===== src/rtl/avalon_block_master_if.sv =====
// Avalon-MM master bus plus the two 64-bit block streams of avalon_block_master.
// The master modport is the block master's view; the slave modport is memory/cipher side.
interface avalon_block_master_if #(
   parameter int unsigned MASTER_ADDRESSWIDTH = 26
);
   logic [63:0]                    blk_out_data;
   logic                           blk_out_valid;
   logic                           blk_out_ready;
   logic [63:0]                    blk_in_data;
   logic                           blk_in_valid;
   logic                           blk_in_ready;
   logic [MASTER_ADDRESSWIDTH-1:0] master_address;
   logic [31:0]                    master_writedata;
   logic                           master_write;
   logic                           master_read;
   logic [31:0]                    master_readdata;
   logic                           master_readdatavalid;
   logic                           master_waitrequest;

   modport master (
      output blk_out_data, blk_out_valid,
      input  blk_out_ready,
      input  blk_in_data, blk_in_valid,
      output blk_in_ready,
      output master_address, master_writedata, master_write, master_read,
      input  master_readdata, master_readdatavalid, master_waitrequest
   );

   modport slave (
      input  blk_out_data, blk_out_valid,
      output blk_out_ready,
      output blk_in_data, blk_in_valid,
      input  blk_in_ready,
      input  master_address, master_writedata, master_write, master_read,
      output master_readdata, master_readdatavalid, master_waitrequest
   );
endinterface


===== src/rtl/avalon_block_master.sv =====
// Avalon-MM block master: reads num_blocks 64-bit blocks to blk_out, then writes blk_in blocks back.
// Define BLOCK_MASTER_SWAP_EN to map the lower-address word to bits [63:32] in both phases.
module avalon_block_master #(
   parameter int unsigned MASTER_ADDRESSWIDTH = 26,
   parameter int unsigned DATAWIDTH           = 32,
   parameter int unsigned LENWIDTH            = 14,
   parameter int unsigned MAX_OUTSTANDING     = 4
) (
   input  logic                           clk,
   input  logic                           reset_n,
   input  logic                           start,
   input  logic [MASTER_ADDRESSWIDTH-1:0] src_addr,
   input  logic [MASTER_ADDRESSWIDTH-1:0] dst_addr,
   input  logic [LENWIDTH-1:0]            num_blocks,
   output logic                           busy,
   output logic                           done,
   avalon_block_master_if.master          bus
);
   localparam int unsigned AW        = MASTER_ADDRESSWIDTH;
   localparam int unsigned DW        = DATAWIDTH;
   localparam int unsigned FifoDepth = 2 * MAX_OUTSTANDING;
   localparam int unsigned PtrW      = $clog2(FifoDepth);
   localparam int unsigned CntW      = PtrW + 1;
   localparam int unsigned OutW      = $clog2(MAX_OUTSTANDING) + 1;
   localparam logic [LENWIDTH:0] One = 1;

   typedef enum logic [2:0] {StIdle, StRd, StRdDrain, StWrLo, StWrHi, StFin} state_e;

   state_e              state_q, state_d;
   logic [AW-1:0]       rd_addr_q, rd_addr_d, wr_addr_q, wr_addr_d;
   logic [LENWIDTH-1:0] num_q, num_d;
   logic [LENWIDTH:0]   issued_q, issued_d, blk_cnt_q, blk_cnt_d, wr_cnt_q, wr_cnt_d;
   logic [OutW-1:0]     outst_q, outst_d;
   logic [2*DW-1:0]     hold_q, hold_d;
   logic                held_q, held_d;

   logic [DW-1:0]       fifo_q [FifoDepth];
   logic [PtrW-1:0]     wptr_q, rptr_q;
   logic [CntW-1:0]     fcnt_q;

   logic [DW-1:0]       head0, head1, wr_first, wr_second;
   logic [2*DW-1:0]     pair;
   logic [LENWIDTH:0]   total_words;
   logic                issue_ok, rd_accept, rdv_ok, push, pop;
   logic                master_read, master_write, blk_out_valid, blk_in_ready;
   logic [DW-1:0]       master_writedata;

   assign total_words = {num_q, 1'b0};
   assign head0       = fifo_q[rptr_q];
   assign head1       = fifo_q[rptr_q + PtrW'(1)];

`ifdef BLOCK_MASTER_SWAP_EN
   assign pair      = {head0, head1};
   assign wr_first  = hold_q[2*DW-1:DW];
   assign wr_second = hold_q[DW-1:0];
`else
   assign pair      = {head1, head0};
   assign wr_first  = hold_q[DW-1:0];
   assign wr_second = hold_q[2*DW-1:DW];
`endif

   // Words return in issue order and are issued in pairs, so the FIFO head is always block-aligned.
   assign issue_ok = (state_q == StRd) && (issued_q != total_words) &&
                     (outst_q < OutW'(MAX_OUTSTANDING)) &&
                     ((CntW'(outst_q) + fcnt_q) < CntW'(FifoDepth));
   assign master_read   = issue_ok;
   assign rd_accept     = master_read && !bus.master_waitrequest;
   assign rdv_ok        = bus.master_readdatavalid && (outst_q != '0);
   assign push          = rdv_ok;
   assign blk_out_valid = ((state_q == StRd) || (state_q == StRdDrain)) &&
                          (fcnt_q >= CntW'(2)) && (blk_cnt_q != {1'b0, num_q});
   assign pop           = blk_out_valid && bus.blk_out_ready;

   assign busy = (state_q != StIdle) && (state_q != StFin);
   assign done = (state_q == StFin);

   assign bus.blk_out_valid    = blk_out_valid;
   assign bus.blk_out_data     = blk_out_valid ? pair : '0;
   assign bus.blk_in_ready     = blk_in_ready;
   assign bus.master_read      = master_read;
   assign bus.master_write     = master_write;
   assign bus.master_writedata = master_writedata;
   assign bus.master_address   = master_read  ? rd_addr_q :
                                 master_write ? wr_addr_q : '0;

   always_comb begin
      state_d          = state_q;
      rd_addr_d        = rd_addr_q;
      wr_addr_d        = wr_addr_q;
      num_d            = num_q;
      issued_d         = issued_q;
      blk_cnt_d        = blk_cnt_q;
      wr_cnt_d         = wr_cnt_q;
      outst_d          = outst_q + OutW'(rd_accept) - OutW'(rdv_ok);
      hold_d           = hold_q;
      held_d           = held_q;
      blk_in_ready     = 1'b0;
      master_write     = 1'b0;
      master_writedata = '0;

      if (pop) blk_cnt_d = blk_cnt_q + One;

      case (state_q)
         StIdle: begin
            if (start) begin
               rd_addr_d = src_addr;
               wr_addr_d = dst_addr;
               num_d     = num_blocks;
               issued_d  = '0;
               blk_cnt_d = '0;
               wr_cnt_d  = '0;
               held_d    = 1'b0;
               state_d   = (num_blocks == '0) ? StFin : StRd;
            end
         end
         StRd: begin
            if (rd_accept) begin
               rd_addr_d = rd_addr_q + AW'(4);
               issued_d  = issued_q + One;
            end
            if (issued_q == total_words) state_d = StRdDrain;
         end
         StRdDrain: begin
            if (blk_cnt_q == {1'b0, num_q}) state_d = StWrLo;
         end
         StWrLo: begin
            if (!held_q) begin
               blk_in_ready = 1'b1;
               if (bus.blk_in_valid) begin
                  hold_d = bus.blk_in_data;
                  held_d = 1'b1;
               end
            end else begin
               master_write     = 1'b1;
               master_writedata = wr_first;
               if (!bus.master_waitrequest) begin
                  wr_addr_d = wr_addr_q + AW'(4);
                  state_d   = StWrHi;
               end
            end
         end
         StWrHi: begin
            master_write     = 1'b1;
            master_writedata = wr_second;
            if (!bus.master_waitrequest) begin
               wr_addr_d = wr_addr_q + AW'(4);
               wr_cnt_d  = wr_cnt_q + One;
               held_d    = 1'b0;
               state_d   = ((wr_cnt_q + One) == {1'b0, num_q}) ? StFin : StWrLo;
            end
         end
         StFin:   state_d = StIdle;
         default: state_d = StIdle;
      endcase
   end

   always_ff @(posedge clk) begin
      if (!reset_n) begin
         state_q   <= StIdle;
         rd_addr_q <= '0;
         wr_addr_q <= '0;
         num_q     <= '0;
         issued_q  <= '0;
         blk_cnt_q <= '0;
         wr_cnt_q  <= '0;
         outst_q   <= '0;
         hold_q    <= '0;
         held_q    <= 1'b0;
      end else begin
         state_q   <= state_d;
         rd_addr_q <= rd_addr_d;
         wr_addr_q <= wr_addr_d;
         num_q     <= num_d;
         issued_q  <= issued_d;
         blk_cnt_q <= blk_cnt_d;
         wr_cnt_q  <= wr_cnt_d;
         outst_q   <= outst_d;
         hold_q    <= hold_d;
         held_q    <= held_d;
      end
   end

   // Storage words are not reset; blk_out_data is gated by valid instead.
   always_ff @(posedge clk) begin
      if (push) fifo_q[wptr_q] <= bus.master_readdata;
   end

   always_ff @(posedge clk) begin
      if (!reset_n) begin
         wptr_q <= '0;
         rptr_q <= '0;
         fcnt_q <= '0;
      end else begin
         if (push) wptr_q <= wptr_q + PtrW'(1);
         if (pop)  rptr_q <= rptr_q + PtrW'(2);
         fcnt_q <= fcnt_q + CntW'(push) - CntW'(pop ? 2 : 0);
      end
   end
endmodule


===== src/flat_wrapper.sv =====
// flat-port wrapper written by rule: the top's interface ports become plain ports
module avalon_block_master_flat 
#(
   parameter int unsigned MASTER_ADDRESSWIDTH = 26,
   parameter int unsigned DATAWIDTH           = 32,
   parameter int unsigned LENWIDTH            = 14,
   parameter int unsigned MAX_OUTSTANDING     = 4
)
  (clk, reset_n, start, src_addr, dst_addr, num_blocks, busy, done, bus_blk_out_data, bus_blk_out_valid, bus_blk_out_ready, bus_blk_in_data, bus_blk_in_valid, bus_blk_in_ready, bus_master_address, bus_master_writedata, bus_master_write, bus_master_read, bus_master_readdata, bus_master_readdatavalid, bus_master_waitrequest);
  avalon_block_master_if #(.MASTER_ADDRESSWIDTH(MASTER_ADDRESSWIDTH)) bus_i ();
  input  logic clk;
  input  logic reset_n;
  input  logic start;
  input  logic [MASTER_ADDRESSWIDTH-1:0] src_addr;
  input  logic [MASTER_ADDRESSWIDTH-1:0] dst_addr;
  input  logic [LENWIDTH-1:0] num_blocks;
  output logic busy;
  output logic done;
  output wire logic [$bits(bus_i.blk_out_data)-1:0] bus_blk_out_data;
  output wire logic [$bits(bus_i.blk_out_valid)-1:0] bus_blk_out_valid;
  input wire logic [$bits(bus_i.blk_out_ready)-1:0] bus_blk_out_ready;
  input wire logic [$bits(bus_i.blk_in_data)-1:0] bus_blk_in_data;
  input wire logic [$bits(bus_i.blk_in_valid)-1:0] bus_blk_in_valid;
  output wire logic [$bits(bus_i.blk_in_ready)-1:0] bus_blk_in_ready;
  output wire logic [$bits(bus_i.master_address)-1:0] bus_master_address;
  output wire logic [$bits(bus_i.master_writedata)-1:0] bus_master_writedata;
  output wire logic [$bits(bus_i.master_write)-1:0] bus_master_write;
  output wire logic [$bits(bus_i.master_read)-1:0] bus_master_read;
  input wire logic [$bits(bus_i.master_readdata)-1:0] bus_master_readdata;
  input wire logic [$bits(bus_i.master_readdatavalid)-1:0] bus_master_readdatavalid;
  input wire logic [$bits(bus_i.master_waitrequest)-1:0] bus_master_waitrequest;
  assign bus_blk_out_data = bus_i.blk_out_data;
  assign bus_blk_out_valid = bus_i.blk_out_valid;
  assign bus_i.blk_out_ready = bus_blk_out_ready;
  assign bus_i.blk_in_data = bus_blk_in_data;
  assign bus_i.blk_in_valid = bus_blk_in_valid;
  assign bus_blk_in_ready = bus_i.blk_in_ready;
  assign bus_master_address = bus_i.master_address;
  assign bus_master_writedata = bus_i.master_writedata;
  assign bus_master_write = bus_i.master_write;
  assign bus_master_read = bus_i.master_read;
  assign bus_i.master_readdata = bus_master_readdata;
  assign bus_i.master_readdatavalid = bus_master_readdatavalid;
  assign bus_i.master_waitrequest = bus_master_waitrequest;
  avalon_block_master #(.MASTER_ADDRESSWIDTH(MASTER_ADDRESSWIDTH), .DATAWIDTH(DATAWIDTH), .LENWIDTH(LENWIDTH), .MAX_OUTSTANDING(MAX_OUTSTANDING)) u_core (.clk(clk), .reset_n(reset_n), .start(start), .src_addr(src_addr), .dst_addr(dst_addr), .num_blocks(num_blocks), .busy(busy), .done(done), .bus(bus_i));
endmodule

===== config.mk =====
export PLATFORM = ihp-sg13g2
export DESIGN_NAME = avalon_block_master_flat
export DESIGN_NICKNAME = d
export VERILOG_FILES = /design/src/rtl/avalon_block_master_if.sv /design/src/rtl/avalon_block_master.sv /design/src/flat_wrapper.sv
export SDC_FILE = /design/constraint.sdc
export NUM_CORES = 1
export LEC_CHECK = 0
export ABC_AREA = 1
export CAP_MARGIN = 20
export CELL_PAD_IN_SITES_DETAIL_PLACEMENT = 1
export CELL_PAD_IN_SITES_GLOBAL_PLACEMENT = 1
export CORE_MARGIN = 20
export CORE_UTILIZATION = 49
export CTS_BUF_LIST = sg13g2_buf_16
export CTS_CLUSTER_DIAMETER = 120
export DETAILED_ROUTE_END_ITERATION = 16
export DONT_BUFFER_PORTS = 1
export HOLD_SLACK_MARGIN = 0.06
export PLACE_DENSITY_LB_ADDON = 0.25
export SYNTH_ARGS = -nofsm -noshare
export SYNTH_HDL_FRONTEND = slang
export SYNTH_SLANG_ARGS = --single-unit

===== constraint.sdc =====
create_clock -name clk -period 2.2 [get_ports clk]
set_input_delay 0.44 -clock clk [delete_from_list [all_inputs] [get_ports clk]]
set_output_delay 0.44 -clock clk [all_outputs]
set_load 0.005 [all_outputs]

Word-level counts from Yosys, hierarchy flattened
Memory sizes are Yosys's and may differ from the RTL's. A register that Yosys moved wholly into a read port is not among the register bits.
Cells that the tools add are included.
{ "op_classes": {"n_addsub": 13, "order_cmp": 3, "eq_ne": 18, "muxes": 43, "bitwise": 1, "reduce_logical": 25} }
{ "op_table": {"columns": ["op", "count"], "rows": [
  ["26-bit two-way mux", 7],
  ["15-bit two-way mux", 6],
  ["26-bit case mux with 3 select lines", 1],
  ["64-bit two-way mux", 1],
  ["32-bit case mux with 2 select lines", 1],
  ["15-bit case mux with 2 select lines", 2],
  ["26-bit by 3-bit adder with 26-bit output (second input constant)", 2],
  ["26-bit case mux with 2 select lines", 1],
  ["15-bit by 1-bit adder with 15-bit output (second input constant)", 3],
  ["32-bit two-way mux", 1],
  ["15-bit by 14-bit == test with 1-bit output", 2],
  ["3-bit two-way mux", 10],
  ["15-bit == test", 1],
  ["15-bit by 14-bit != test with 1-bit output", 1],
  ["15-bit != test", 1],
  ["3-bit case mux with 5 select lines", 1],
  ["3-bit AND reduction", 5],
  ["14-bit logical NOT", 1],
  ["2-bit != test (second input constant)", 5],
  ["1-bit logical AND", 9],
  ["1-bit two-way mux", 9],
  ["3-bit nonzero test", 3],
  ["3-bit by 1-bit adder with 3-bit output (second input constant)", 2],
  ["3-bit by 2-bit == test with 1-bit output (second input constant)", 2],
  ["23 further kinds", 26]
]} }
{ "totals": {"ff_bits": 192, "mem_bits_rw": 256, "input_bits": 169, "out_inout_bits": 128, "word_cells": 117, "mem_count": 1} }
{ "mem_list": {"columns": ["name", "depth", "width", "read_ports", "rd_clocked_by_memory_dff", "write_ports", "line", "text"], "rows": [
  ["u_core.fifo_q", 8, 32, 2, 1, 1, "avalon_block_master.sv:37", "logic [DW-1:0] fifo_q [FifoDepth];"]
]} }

Longest topological paths before layout
Gate-level depths: netlist of run 1.
{ "logic_depth": {"word_depth": 8, "ltp_mapped": 25, "ltp_nobuf": 25} }

Least setup slack after synthesis of run 1
Ideal clock, no wire load.
{ "synth_timing": {"path_type": "register to register", "start": "register u_core.rd_addr_q[2]", "end": "register u_core.rd_addr_q[25]", "setup_time_ns": 0.122, "arrival_time_ns": 1.757, "t_required_ns": 2.078, "path_slack_ns": 0.321, "path_stages_with_launch": 17, "path_buffers": 4, "period_less_slack_ns": 1.879, "path_cell_list": "dfrbpq_1 buf_8 nand3_1 buf_4 nor3_2 nand4_1 buf_4 nor3_2 nand4_1 nor3_2 nand4_1 buf_4 nor3_2 nand3_1 nand2_2 nand3_1 a21oi_2"} }
{ "synth_between": {"elab_chain_len": 3} }
{ "synth_lines": {"columns": ["item", "line", "text"], "rows": [
  ["start, declared", "avalon_block_master.sv:30", "logic [AW-1:0] rd_addr_q, rd_addr_d, wr_addr_q, wr_addr_d;"],
  ["start signal, assigned", "avalon_block_master.sv:171", "rd_addr_q <= rd_addr_d;"],
  ["26-bit by 3-bit adder with 26-bit output", "avalon_block_master.sv:118", "rd_addr_d = rd_addr_q + AW'(4);"],
  ["26-bit two-way mux", "avalon_block_master.sv:117", "if (rd_accept) begin"],
  ["26-bit case mux with 2 select lines", "avalon_block_master.sv:103", "case (state_q)"]
]} }
Every way passes these cells. The select of a mux whose other input is x is not followed.
A chain may end at the register's enable or synchronous reset.

Final worst setup path of run 1
{ "layout_timing": {"start": "register u_core.rd_addr_q[3]", "end": "register u_core.rd_addr_q[25]"} }
The elaborated chain is that of the path after synthesis.

==> impl_metrics.xml, run 1 <==
<?xml version="1.0" encoding="UTF-8"?>
<metrics>
  <group name="die">
    <metric name="initial_core_util" unit="%">49.8</metric>
    <metric name="core.rowCount" unit="">76</metric>
    <metric name="chipWidth" unit="microns">332</metric>
    <metric name="core_area" unit="sq um">83700</metric>
    <metric name="io_pins" unit="">297</metric>
    <metric name="tapcell.inserted" unit="">0</metric>
    <metric name="chipHeight" unit="microns">332</metric>
    <metric name="die_area" unit="sq um">110000</metric>
  </group>
  <group name="cts">
    <metric name="clock_sinks" unit="">449</metric>
    <metric name="clock_tree_from_tritoncts" unit="">built</metric>
    <metric name="cts_made_buffers" unit="">74</metric>
    <metric name="cts-root-to-sink-buffers" unit="">3</metric>
    <metric name="cts_max_level" unit="">4</metric>
    <metric name="worst_setup_hold_path_clk_slew" unit="ps">30</metric>
    <metric name="worstSkewPairLatency" unit="ps">320</metric>
    <metric name="root_buffer" unit="">sg13g2_buf_16</metric>
  </group>
  <group name="timing">
    <metric name="max_slew.worst_pin.slew" unit="ps">408</metric>
    <metric name="fmax" unit="MHz">452</metric>
    <metric name="final-hold-violation-count" unit="">0</metric>
    <metric name="fin_ws" unit="ps">-12.7</metric>
    <metric name="rsz0062_at_grt" unit="">yes</metric>
    <metric name="drv_slew" unit="">0</metric>
    <metric name="hold-worst-slack" unit="ps">232</metric>
    <metric name="layout_worst_path_cycle_share" unit="%">101</metric>
    <metric name="setup_violations" unit="">1</metric>
    <metric name="number_of_max_fanout_violations_in_the_final_report" unit="">1</metric>
    <metric name="post-route-min-period" unit="ps">2210</metric>
    <metric name="timing.slew.headroom" unit="%">83.7</metric>
    <metric name="final_worst_clock_skew" unit="ps">6.35</metric>
  </group>
  <group name="grt">
    <metric name="grt_first_pass_wirelength" unit="mm">150</metric>
    <metric name="grt_util_metal3" unit="%">16.8</metric>
    <metric name="metal2_routing_resource_usage_after_global_routing" unit="%">29.8</metric>
    <metric name="grt_util_metal4" unit="%">0.284</metric>
    <metric name="grt_most_used_layer" unit="">Metal2</metric>
    <metric name="first_global_vias" unit="">21071</metric>
    <metric name="antenna_violations_before_repair" unit="">0</metric>
    <metric name="globalRouteTotalUtil" unit="%">11.4</metric>
    <metric name="grt_overflow" unit="">0</metric>
    <metric name="grt_max_degree" unit="">103</metric>
  </group>
  <group name="detailed_routing">
    <metric name="remaining_drc_errors" unit="">0</metric>
    <metric name="drt.antenna.violating_nets" unit="">0</metric>
    <metric name="routed_wl" unit="mm">99.2</metric>
    <metric name="wl_per_cell" unit="microns">28.9</metric>
    <metric name="drtPass1Iterations" unit="">5</metric>
    <metric name="vias_per_cell" unit="">5.96</metric>
    <metric name="number_of_drc_violations_after_detailed_routing_iteration_0" unit="">1177</metric>
    <metric name="dr_total_vias" unit="">20438</metric>
  </group>
  <group name="finish">
    <metric name="nets" unit="">3593</metric>
    <metric name="layout-drive-gt1-share" unit="%">6.18</metric>
    <metric name="instances_no_fill" unit="">3431</metric>
    <metric name="syn2layout_area_growth" unit="%">18.8</metric>
    <metric name="total_inserted_antenna_cells" unit="">0</metric>
    <metric name="finish.utilization" unit="%">59.1</metric>
    <metric name="final.fill_count" unit="">5718</metric>
  </group>
  <group name="place">
    <metric name="dpl_worst_slack" unit="ps">4.46</metric>
    <metric name="number_of_port_buffers" unit="">0</metric>
    <metric name="placed_cells" unit="">3321</metric>
    <metric name="gp_congestion" unit="">0.558</metric>
    <metric name="place.detailed.hpwl" unit="mm">76.2</metric>
  </group>
  <group name="min_path">
    <metric name="min-delay-path-class" unit="">in2reg</metric>
  </group>
  <group name="power_and_ir_drop">
    <metric name="totalPowerFinal" unit="uW">25500</metric>
    <metric name="cellLeakagePower" unit="uW">2.02</metric>
    <metric name="irDropWorstVdd" unit="uV">10500</metric>
    <metric name="p_per_area" unit="nW/um^2">516</metric>
  </group>
  <group name="outcome">
    <metric name="result_of_the_run" unit="">finished, violations left</metric>
    <metric name="violations_in_the_final_reports" unit="">max-fanout violations, negative setup slack</metric>
  </group>
  <group name="yosys">
    <metric name="yosysTopAreaCellShare" unit="%">52.8</metric>
    <metric name="postSynthCellCount" unit="">2823</metric>
    <metric name="synth.yosys.seq_area_share" unit="%">52.8</metric>
    <metric name="synth.cell_area" unit="sq um">41600</metric>
    <metric name="synth_top_area_cell" unit="">sg13g2_dfrbpq_1</metric>
    <metric name="synthTopCellsByArea" unit="">sg13g2_dfrbpq_1 53%, sg13g2_o21ai_1 12%, sg13g2_nand2_1 7.9%</metric>
    <metric name="synthDistinctLibCells" unit="">34</metric>
    <metric name="syn-mean-instance-area" unit="sq um">14.8</metric>
    <metric name="synth.ff_latch_count" unit="">449</metric>
    <metric name="yosys_warnings" unit="">1</metric>
  </group>
  <group name="job">
    <metric name="maxCapViolCount" unit="">0</metric>
  </group>
  <group name="worst_setup_path">
    <metric name="data_required_time_of_the_worst_path" unit="ps">2400</metric>
    <metric name="crit_type" unit="">reg2reg</metric>
    <metric name="worst-path-max-fanout" unit="">4</metric>
    <metric name="worstSetupStartpointType" unit="">flop</metric>
    <metric name="cp-end-kind" unit="">flop</metric>
    <metric name="critical_path_arrival" unit="ps">2410</metric>
  </group>
</metrics>
[cell usage in the layout, fill, tap and decap left out, drive strengths merged]
cell type,n
nor2b,14
xor2,12
nand2,454
o21ai,532
nand2b,145
nand4,19
nand3,100
dfrbpq,449
and4,1
nor3,47
or4,1
buf,387
nand3b,4
nor4,6
xnor2,29
inv,313
nor2,116
and3,5
tiehi,449
a22oi,24
a21o,11
a221oi,14
a21oi,295
and2,4
[kinds of logic (layout without fill, tap and decap cells)]
logic type,Yosys count,in the layout,synth area share [%]
and+or+nand+nor,916,916,18.0
AOI/OAI and AO/OA,876,876,19.5
buffers and inverters,540,700,8.29
DFF,449,449,52.8
xor gates and xnor gates,41,41,1.43
other,1,449,0.0174
[cells in the mapped netlist (all sizes together)]
library cell,n
nor2,116
nand3,100
xnor2,29
a221oi,14
or4,1
a22oi,24
a21o,11
a21oi,295
nor3,47
nor4,6
and4,1
nand3b,4
nand2,454
nand2b,145
and3,5
o21ai,532
inv,312
xor2,12
dfrbpq,449
tiehi,1
and2,4
nor2b,14
buf,228
nand4,19
[final timing paths]
path,startpoint,to,slack (ps),cells after the start
setup / recovery,u_core.rd_addr_q[3],u_core.rd_addr_q[25],-10,13
hold / removal,reset_n,u_core.rd_addr_q[13],230,2
setup reg to reg,u_core.rd_addr_q[3],u_core.rd_addr_q[25],-10,13
hold reg to reg,u_core.fifo_q[2][22],u_core.fifo_q[2][22],290,2
[routing by layer]
| layer | wire (microns) | vias up |
|---|---|---|
| Metal5 | 7 | - |
| Metal4 | 2470 | 3 |
| Metal3 | 40400 | 378 |
| Metal2 | 56300 | 9681 |
| Metal1 | - | 10376 |
[layout make-up]
class	count	area, sq um	area share, %
inverters	312	1750	3.53
tie cells	449	3260	6.58
multi-input cells	1833	16300	32.9
flip-flops and latches	449	22000	44.5
repair buffers	305	2440	4.93
clock buffers	82	3720	7.52
clock inverters	1	5.44	0.0110
[sequential cells by signal, summed over array words and instances, names as in the netlist, named ones only]
signal	flops
u_core.wr_addr_q	26
u_core.hold_q	64
u_core.fifo_q	256
u_core.rptr_q	2
u_core.fcnt_q	4
u_core.wptr_q	3
u_core.outst_q	3
u_core.state_q	3
u_core.wr_cnt_q	15
u_core.blk_cnt_q	15
u_core.held_q	1
u_core.num_q	14
u_core.issued_q	15
u_core.rd_addr_q	26
[timing repair]
| action | in CTS | in global routing |
|---|---|---|
| hold buffers | 0 | 0 |
| pin swaps | 2 | 24 |
| setup buffers | 4 | 23 |
| setup endpoints to repair | 110 | 123 |
| resized for setup | 23 | 61 |
[critical path, stage by stage, from the launching register on]
cell and delay (ps):
sg13g2_dfrbpq_2 190, sg13g2_nand3_1 170, sg13g2_nor3_2 140, sg13g2_nand4_1 180, sg13g2_nor3_2 170, sg13g2_nand4_1 190
sg13g2_nor3_2 180, sg13g2_nand4_1 210, sg13g2_buf_1 120, sg13g2_nor3_2 150, sg13g2_nand3_1 170, sg13g2_nand2_2 50
sg13g2_nand3_1 90, sg13g2_a21oi_2 70
[per-stage QoR]
step	setup TNS, ps	cell area, sq um
2_1_floorplan	0	44900
3_3_place_gp	0	45300
3_5_place_dp	0	45300
4_1_cts	0	49100
5_1_grt	-515	49500
6_report	-12.7	49500
[power by group]
group          switching [uW]  internal [uW]  total [uW]
Sequential                547          12700       13300
Clock                    2620           5410        8030
Combinational            2750           1460        4220
Total                    5920          19600       25500
(Power assumes the default switching activity.)
==> run 2, diff against run 1 <==
--- a/config.mk
+++ b/config.mk
@@ -7,12 +7,12 @@
 export LEC_CHECK = 0
 export ABC_AREA = 1
 export CAP_MARGIN = 20
-export CELL_PAD_IN_SITES_DETAIL_PLACEMENT = 1
+export CELL_PAD_IN_SITES_DETAIL_PLACEMENT = 0
 export CELL_PAD_IN_SITES_GLOBAL_PLACEMENT = 1
 export CORE_MARGIN = 20
 export CORE_UTILIZATION = 49
-export CTS_BUF_LIST = sg13g2_buf_16
 export CTS_CLUSTER_DIAMETER = 120
+export CTS_CLUSTER_SIZE = 5
 export DETAILED_ROUTE_END_ITERATION = 16
 export DONT_BUFFER_PORTS = 1
 export HOLD_SLACK_MARGIN = 0.06
==> run 2 against run 1 <==
  * The flow finishes with violations (max-fanout violations)
  * Power rose by 8.5%
  * Clock power increased by 30%
  * Sequential cell count stayed put
  * Via count is 2.2% lower
  * Die area did not move
  * Cell count rose by 0.70%
  * Clock skew is 8.9 ps higher
  * Routed wire length decreased by 10%
  * Global-route usage fell by 1.0 points
  * Sequential share of layout area down 1.1 points
==> impl_metrics.xml, run 2 (synthesis results as in run 1) <==
<?xml version="1.0" encoding="UTF-8"?>
<metrics>
  <group name="detailed_routing">
    <metric name="remaining_drc_errors" unit="">0</metric>
    <metric name="routed_wl" unit="mm">89.2</metric>
    <metric name="vias_per_cell" unit="">5.79</metric>
    <metric name="wl_per_cell" unit="microns">25.8</metric>
    <metric name="drt.antenna.violating_nets" unit="">0</metric>
    <metric name="number_of_drc_violations_after_detailed_routing_iteration_0" unit="">1102</metric>
    <metric name="dr_total_vias" unit="">19991</metric>
    <metric name="drtPass1Iterations" unit="">4</metric>
  </group>
  <group name="timing">
    <metric name="final_worst_clock_skew" unit="ps">15.2</metric>
    <metric name="fmax" unit="MHz">477</metric>
    <metric name="setup_violations" unit="">0</metric>
    <metric name="timing.slew.headroom" unit="%">83.7</metric>
    <metric name="max_slew.worst_pin.slew" unit="ps">410</metric>
    <metric name="layout_worst_path_cycle_share" unit="%">95.2</metric>
    <metric name="rsz0062_at_grt" unit="">yes</metric>
    <metric name="post-route-min-period" unit="ps">2090</metric>
    <metric name="final-hold-violation-count" unit="">0</metric>
    <metric name="number_of_max_fanout_violations_in_the_final_report" unit="">1</metric>
    <metric name="drv_slew" unit="">0</metric>
  </group>
  <group name="worst_setup_path">
    <metric name="critical_path_arrival" unit="ps">2310</metric>
    <metric name="worstSetupStartpointType" unit="">flop</metric>
    <metric name="cell_type_group_with_the_largest_total_delay_on_the_critical_path" unit="">simple AND/OR/NAND/NOR gates</metric>
    <metric name="worst-path-max-fanout" unit="">5</metric>
    <metric name="crit_type" unit="">reg2reg</metric>
    <metric name="slowest_delay" unit="ps">220</metric>
    <metric name="cp-end-kind" unit="">flop</metric>
    <metric name="data_required_time_of_the_worst_path" unit="ps">2410</metric>
    <metric name="path_common_cell" unit="">sg13g2_nor3_2</metric>
    <metric name="cp_num_buf_inv" unit="">0</metric>
    <metric name="worstPathCellList" unit="">nand3_1 -&gt; nor3_2 -&gt; nand4_1 -&gt; nor3_2 -&gt; nand4_1 -&gt; nor3_2 -&gt; nand4_1 -&gt; nor3_2 -&gt; nand3_1 -&gt; nand2_2 -&gt; nand3_1 -&gt; a21oi_2</metric>
    <metric name="crit_path_top_delay_cell" unit="">sg13g2_nand4_1</metric>
  </group>
  <group name="grt">
    <metric name="grt_max_degree" unit="">103</metric>
    <metric name="grt_first_pass_wirelength" unit="mm">136</metric>
    <metric name="grt_overflow" unit="">0</metric>
    <metric name="globalRouteTotalUtil" unit="%">10.4</metric>
    <metric name="antenna_violations_before_repair" unit="">0</metric>
    <metric name="first_global_vias" unit="">19788</metric>
  </group>
  <group name="cts">
    <metric name="cts_max_level" unit="">4</metric>
    <metric name="worstSkewPairLatency" unit="ps">340</metric>
    <metric name="cts_made_buffers" unit="">107</metric>
    <metric name="clock_sinks" unit="">449</metric>
    <metric name="root_buffer" unit="">sg13g2_buf_16</metric>
    <metric name="worst_setup_hold_path_clk_slew" unit="ps">20</metric>
    <metric name="cts-root-to-sink-buffers" unit="">3</metric>
    <metric name="ctsHoldBuffers" unit="">0</metric>
    <metric name="clock_tree_from_tritoncts" unit="">built</metric>
  </group>
  <group name="outcome">
    <metric name="result_of_the_run" unit="">finished, violations left</metric>
    <metric name="violations_in_the_final_reports" unit="">max-fanout violations</metric>
  </group>
  <group name="min_path">
    <metric name="min-delay-path-class" unit="">in2reg</metric>
  </group>
  <group name="finish">
    <metric name="instances_no_fill" unit="">3455</metric>
    <metric name="layout.cells.most_common_list" unit="">532 x sg13g2_o21ai_1, 449 x sg13g2_tiehi, 446 x sg13g2_nand2_1, 437 x sg13g2_dfrbpq_1, 293 x sg13g2_inv_1</metric>
    <metric name="fin_area" unit="sq um">50800</metric>
    <metric name="syn2layout_area_growth" unit="%">21.9</metric>
    <metric name="biggest_register" unit="">u_core.fifo_q</metric>
    <metric name="number_of_flip_flops_under_the_largest_register_name" unit="">256</metric>
    <metric name="most_common_cell_after_layout_fill_and_taps_aside" unit="">sg13g2_o21ai_1</metric>
    <metric name="reg_top3" unit="">u_core.fifo_q (256), u_core.hold_q (64)</metric>
    <metric name="total_inserted_antenna_cells" unit="">0</metric>
    <metric name="layout-drive-gt1-share" unit="%">6.80</metric>
    <metric name="nets" unit="">3619</metric>
  </group>
  <group name="place">
    <metric name="place_area" unit="sq um">45300</metric>
    <metric name="number_of_port_buffers" unit="">0</metric>
    <metric name="place.detailed.hpwl" unit="mm">69.7</metric>
    <metric name="gp_congestion" unit="">0.558</metric>
    <metric name="placed_cells" unit="">3321</metric>
  </group>
  <group name="die">
    <metric name="core.rowCount" unit="">76</metric>
    <metric name="io_pins" unit="">297</metric>
    <metric name="chipHeight" unit="microns">332</metric>
    <metric name="initial_core_util" unit="%">49.8</metric>
    <metric name="tapcell.inserted" unit="">0</metric>
    <metric name="core_area" unit="sq um">83700</metric>
    <metric name="chipWidth" unit="microns">332</metric>
    <metric name="die_area" unit="sq um">110000</metric>
  </group>
  <group name="power_and_ir_drop">
    <metric name="cellLeakagePower" unit="uW">2.34</metric>
    <metric name="p_per_area" unit="nW/um^2">546</metric>
    <metric name="irDropWorstVdd" unit="uV">16900</metric>
  </group>
  <group name="job">
    <metric name="maxCapViolCount" unit="">0</metric>
  </group>
</metrics>
run 2: changes by cell type in the layout (fill, tap and decap cells not counted), moves of 3 or more:
cell           previous run  this run
sg13g2_buf_16            82       113
sg13g2_buf_1            258       251
sg13g2_buf_2             29        36
sg13g2_buf_4             13         8
sg13g2_nor2_1            98       101
sg13g2_nor2_2            18        15
run 2: through the flow:
| stage | power, uW | hold slack (ps) | setup WS [ps] | TNS [ps] | util [%] |
|---|---|---|---|---|---|
| floorplan | 16000 | 266 | 321 | 0 | - |
| global placement | 17100 | 275 | 98.4 | 0 | 54.1 |
| detailed placement | 17200 | 279 | 14.3 | 0 | 54.1 |
| CTS | 27700 | 162 | 3.27 | 0 | 60.3 |
| global route | 28700 | 169 | -29.9 | -115 | 60.7 |
| finish | 27700 | 211 | 106 | 0 | 60.7 |
run 2: worst register-to-register path: stages (launching register included):
cell and delay, ps:
sg13g2_dfrbpq_2 200, sg13g2_nand3_1 180, sg13g2_nor3_2 140, sg13g2_nand4_1 170
sg13g2_nor3_2 150, sg13g2_nand4_1 220, sg13g2_nor3_2 170, sg13g2_nand4_1 210
sg13g2_nor3_2 160, sg13g2_nand3_1 140, sg13g2_nand2_2 50, sg13g2_nand3_1 90
sg13g2_a21oi_2 80
run 2: cell type report:
class,count,area (sq um)
inverter,312,1740
sequential,449,22000
tie,449,3260
multi-input combinational,1833,16300
timing repair buffer,298,2340
clock inverter,1,5.44
clock buffer,113,5130
fill,4452,32900
run 2: repair_timing:
item,4_1_cts,5_1_grt
pin swaps,2,23
resized for setup,20,52
setup buffers,1,19
setup endpoints to repair,108,120
run 2: worst paths after layout:
kind / from / to / slack [ps] / depth (start not counted)
worst max register to register: u_core.rd_addr_q[2] / u_core.rd_addr_q[25] / 110 / 12
worst min-delay path: dst_addr[0] / u_core.wr_addr_q[0] / 210 / 2
worst max-delay path: u_core.rd_addr_q[2] / u_core.rd_addr_q[25] / 110 / 12
worst min register to register: u_core.hold_q[61] / u_core.hold_q[61] / 280 / 2
run 2: power breakdown:
group | internal [uW] | switching [uW]
sequential | 12800 | 529
combinational | 1440 | 2570
clock | 7430 | 2990
run 2: per-layer routing:
layer | global-route usage (%) | wire (microns) | vias to the layer above | part of all wire (%)
Metal5 | 0 | 6 | - | 0.0067
Metal2 | 25.9 | 47600 | 9181 | 53
Metal3 | 16.5 | 39100 | 396 | 44
Metal4 | 0.0461 | 2460 | 2 | 2.8
Metal1 | - | - | 10412 | -
==> run 3, diff against run 2 <==
--- a/config.mk
+++ b/config.mk
@@ -9,14 +9,17 @@
 export CAP_MARGIN = 20
 export CELL_PAD_IN_SITES_DETAIL_PLACEMENT = 0
 export CELL_PAD_IN_SITES_GLOBAL_PLACEMENT = 1
+export CORE_ASPECT_RATIO = 1.25
 export CORE_MARGIN = 20
 export CORE_UTILIZATION = 49
+export CTS_BUF_LIST = sg13g2_buf_4 sg13g2_buf_8 sg13g2_buf_16
 export CTS_CLUSTER_DIAMETER = 120
 export CTS_CLUSTER_SIZE = 5
 export DETAILED_ROUTE_END_ITERATION = 16
 export DONT_BUFFER_PORTS = 1
 export HOLD_SLACK_MARGIN = 0.06
 export PLACE_DENSITY_LB_ADDON = 0.25
+export SKIP_LAST_GASP = 1
 export SYNTH_ARGS = -nofsm -noshare
 export SYNTH_HDL_FRONTEND = slang
 export SYNTH_SLANG_ARGS = --single-unit
==> run 3 against run 2 <==
  * Utilization increased by 0.52 points
  * Via count increased by 0.19%
  * Register-to-register slack about the same
  * Critical endpoint unchanged
  * Critical path type unchanged
  * Count of clock-buffer cells in the layout unchanged
  * The run still ends with max-fanout violations unresolved
==> impl_metrics.xml, run 3 (synthesis results as in run 1) <==
<?xml version="1.0" encoding="UTF-8"?>
<metrics>
  <group name="finish">
    <metric name="total_inserted_antenna_cells" unit="">0</metric>
    <metric name="most_common_cell_after_layout_fill_and_taps_aside" unit="">sg13g2_o21ai_1</metric>
    <metric name="number_of_flip_flops_under_the_largest_register_name" unit="">256</metric>
    <metric name="nets" unit="">3648</metric>
    <metric name="biggest_register" unit="">u_core.fifo_q</metric>
    <metric name="reg_top3" unit="">u_core.fifo_q (256), u_core.hold_q (64)</metric>
    <metric name="layout.cells.most_common_list" unit="">532 x sg13g2_o21ai_1, 449 x sg13g2_tiehi, 444 x sg13g2_nand2_1, 430 x sg13g2_dfrbpq_1, 294 x sg13g2_a21oi_1</metric>
    <metric name="layout-drive-gt1-share" unit="%">7.35</metric>
    <metric name="finish.utilization" unit="%">61.2</metric>
    <metric name="syn2layout_area_growth" unit="%">22.8</metric>
  </group>
  <group name="timing">
    <metric name="final-hold-violation-count" unit="">0</metric>
    <metric name="fmax" unit="MHz">477</metric>
    <metric name="layout_worst_path_cycle_share" unit="%">95.2</metric>
    <metric name="number_of_max_fanout_violations_in_the_final_report" unit="">1</metric>
    <metric name="timing.slew.headroom" unit="%">79.7</metric>
    <metric name="max_slew.worst_pin.slew" unit="ps">508</metric>
    <metric name="setup_violations" unit="">0</metric>
    <metric name="final_worst_clock_skew" unit="ps">7.23</metric>
    <metric name="drv_slew" unit="">0</metric>
    <metric name="fin_ws" unit="ps">105</metric>
    <metric name="post-route-min-period" unit="ps">2090</metric>
  </group>
  <group name="die">
    <metric name="die_area" unit="sq um">110000</metric>
    <metric name="core_area" unit="sq um">83600</metric>
    <metric name="chipWidth" unit="microns">301</metric>
    <metric name="io_pins" unit="">297</metric>
    <metric name="initial_core_util" unit="%">49.8</metric>
    <metric name="chipHeight" unit="microns">366</metric>
    <metric name="core.rowCount" unit="">85</metric>
    <metric name="tapcell.inserted" unit="">0</metric>
  </group>
  <group name="place">
    <metric name="gp_congestion" unit="">0.587</metric>
    <metric name="place.detailed.hpwl" unit="mm">69.3</metric>
    <metric name="number_of_port_buffers" unit="">0</metric>
    <metric name="dpl_worst_slack" unit="ps">75.7</metric>
  </group>
  <group name="job">
    <metric name="maxCapViolCount" unit="">0</metric>
  </group>
  <group name="power_and_ir_drop">
    <metric name="p_seq_share" unit="%">47.7</metric>
    <metric name="switching_share" unit="%">22.0</metric>
    <metric name="net-switching-power" unit="uW">6140</metric>
    <metric name="power.share.clock" unit="%">37.4</metric>
    <metric name="pwr-share-comb" unit="%">14.9</metric>
    <metric name="p_per_area" unit="nW/um^2">545</metric>
    <metric name="p_int" unit="uW">21700</metric>
    <metric name="cellLeakagePower" unit="uW">2.31</metric>
    <metric name="irDropWorstVdd" unit="uV">19100</metric>
  </group>
  <group name="cts">
    <metric name="root_buffer" unit="">sg13g2_buf_16</metric>
    <metric name="cts-root-to-sink-buffers" unit="">3</metric>
    <metric name="clock_sinks" unit="">449</metric>
    <metric name="worst_setup_hold_path_clk_slew" unit="ps">20</metric>
    <metric name="clock_tree_from_tritoncts" unit="">built</metric>
    <metric name="worstSkewPairLatency" unit="ps">330</metric>
    <metric name="cts_made_buffers" unit="">107</metric>
    <metric name="cts_max_level" unit="">4</metric>
  </group>
  <group name="min_path">
    <metric name="min-delay-path-class" unit="">in2reg</metric>
    <metric name="hold_path.startpoint" unit="">reset_n</metric>
  </group>
  <group name="detailed_routing">
    <metric name="wl_per_cell" unit="microns">25.7</metric>
    <metric name="routed_wl" unit="mm">89.6</metric>
    <metric name="dr_total_vias" unit="">20028</metric>
    <metric name="metal3RoutedLength" unit="mm">38.8</metric>
    <metric name="drt.antenna.violating_nets" unit="">0</metric>
    <metric name="metal4_wirelength" unit="mm">2.84</metric>
    <metric name="vias_per_cell" unit="">5.75</metric>
    <metric name="number_of_drc_violations_after_detailed_routing_iteration_0" unit="">882</metric>
    <metric name="drtPass1Iterations" unit="">4</metric>
    <metric name="dr.max_layer_used" unit="">Metal4</metric>
    <metric name="drt-metal2-wl" unit="mm">47.9</metric>
    <metric name="remaining_drc_errors" unit="">0</metric>
  </group>
  <group name="worst_setup_path">
    <metric name="reg2reg_from" unit="">u_core.rd_addr_q[3]</metric>
    <metric name="worstSetupStartpointType" unit="">flop</metric>
    <metric name="crit_start" unit="">u_core.rd_addr_q[3]</metric>
    <metric name="critical_path_arrival" unit="ps">2300</metric>
    <metric name="endpoint" unit="">u_core.rd_addr_q[25]</metric>
    <metric name="worst_r2r_endpoint" unit="">u_core.rd_addr_q[25]</metric>
    <metric name="reg2reg_slack" unit="ps">110</metric>
    <metric name="worst-path-max-fanout" unit="">4</metric>
    <metric name="crit_type" unit="">reg2reg</metric>
    <metric name="worstRegToRegCells" unit="">14</metric>
    <metric name="cp-end-kind" unit="">flop</metric>
    <metric name="data_required_time_of_the_worst_path" unit="ps">2400</metric>
  </group>
  <group name="grt">
    <metric name="first_global_vias" unit="">19820</metric>
    <metric name="grt_max_degree" unit="">103</metric>
    <metric name="grt_first_pass_wirelength" unit="mm">137</metric>
    <metric name="grt_overflow" unit="">0</metric>
    <metric name="antenna_violations_before_repair" unit="">0</metric>
    <metric name="globalRouteTotalUtil" unit="%">10.5</metric>
  </group>
  <group name="outcome">
    <metric name="result_of_the_run" unit="">finished, violations left</metric>
    <metric name="violations_in_the_final_reports" unit="">max-fanout violations</metric>
  </group>
</metrics>
## run 3: changes by cell type in the layout (fill, tap and decap cells not counted), moves of 4 or more
| cell | delta |
|---|---|
| sg13g2_buf_1 | +20 |
| sg13g2_a21oi_1 | +4 |
| sg13g2_a21oi_2 | -4 |
| sg13g2_buf_8 | +6 |
| sg13g2_dfrbpq_2 | +7 |
| sg13g2_dfrbpq_1 | -7 |
## run 3: worst min path at each step
stage	endpoint	slack (ps)	cells after the start
2_1_floorplan	u_core.fifo_q[0][0]	270	2
3_3_place_gp	u_core.fifo_q[3][21]	270	2
3_5_place_dp	u_core.hold_q[43]	280	2
4_1_cts	u_core.num_q[5]	180	2
5_1_grt	u_core.num_q[5]	180	2
6_report	u_core.rd_addr_q[14]	210	2
## run 3: per-layer routing
layer   global-route usage, %  up-vias
Metal1                      -    10496
Metal4                  0.268        0
Metal3                   16.3      449
Metal5                      0        -
Metal2                   26.3     9083
## run 3: metrics by stage
stage | instance area, sq um | TNS (ps) | std cells | power, uW | hold slack [ps]
4_1_cts | 50700 | 0 | 3456 | 27800 | 180
2_1_floorplan | 44900 | 0 | 3271 | 16000 | 266
6_report | 51100 | 0 | 3484 | 27900 | 214
5_1_grt | 51100 | -117 | 3484 | 28900 | 181
3_3_place_gp | 45500 | 0 | 3340 | 17100 | 275
3_5_place_dp | 45500 | 0 | 3341 | 17200 | 278
## run 3: critical path: stages (launching register included)
cell,delay (ps)
sg13g2_dfrbpq_1,210
sg13g2_nand3_1,130
sg13g2_nor3_2,160
sg13g2_nand4_1,170
sg13g2_nor3_2,150
sg13g2_nand4_1,120
sg13g2_buf_1,150
sg13g2_nor3_2,120
sg13g2_nand4_1,140
sg13g2_buf_4,110
sg13g2_nor3_2,120
sg13g2_nand3_1,150
sg13g2_nand2_2,50
sg13g2_nand3_1,90
sg13g2_a21oi_2,80
## run 3: final cells by class
cell class	instances	area, sq um
Clock inverter	1	5.44
Sequential cell	449	22000
Clock buffer	113	5130
Inverter	312	1760
Fill cell	4415	32500
Timing Repair Buffer	327	2670
Tie cell	449	3260
Multi-Input combinational cell	1833	16300
## run 3: repair_timing
item                                   4_1_cts  5_1_grt
pin swaps                                    2       26
setup buffers                                1       28
resized for setup                           26       62
hold buffers                                 0        0
endpoints found under the hold margin        0        0
setup endpoints to repair                   75       97
## run 3: power by group through the flow
stage	sequential (uW)	clock (uW)	combinational, uW
after floorplan	13100	0	2960
after global placement	13300	0	3810
after detailed placement	13300	0	3910
after CTS	13300	10500	4000
after global routing	13400	10800	4670
final	13300	10400	4160
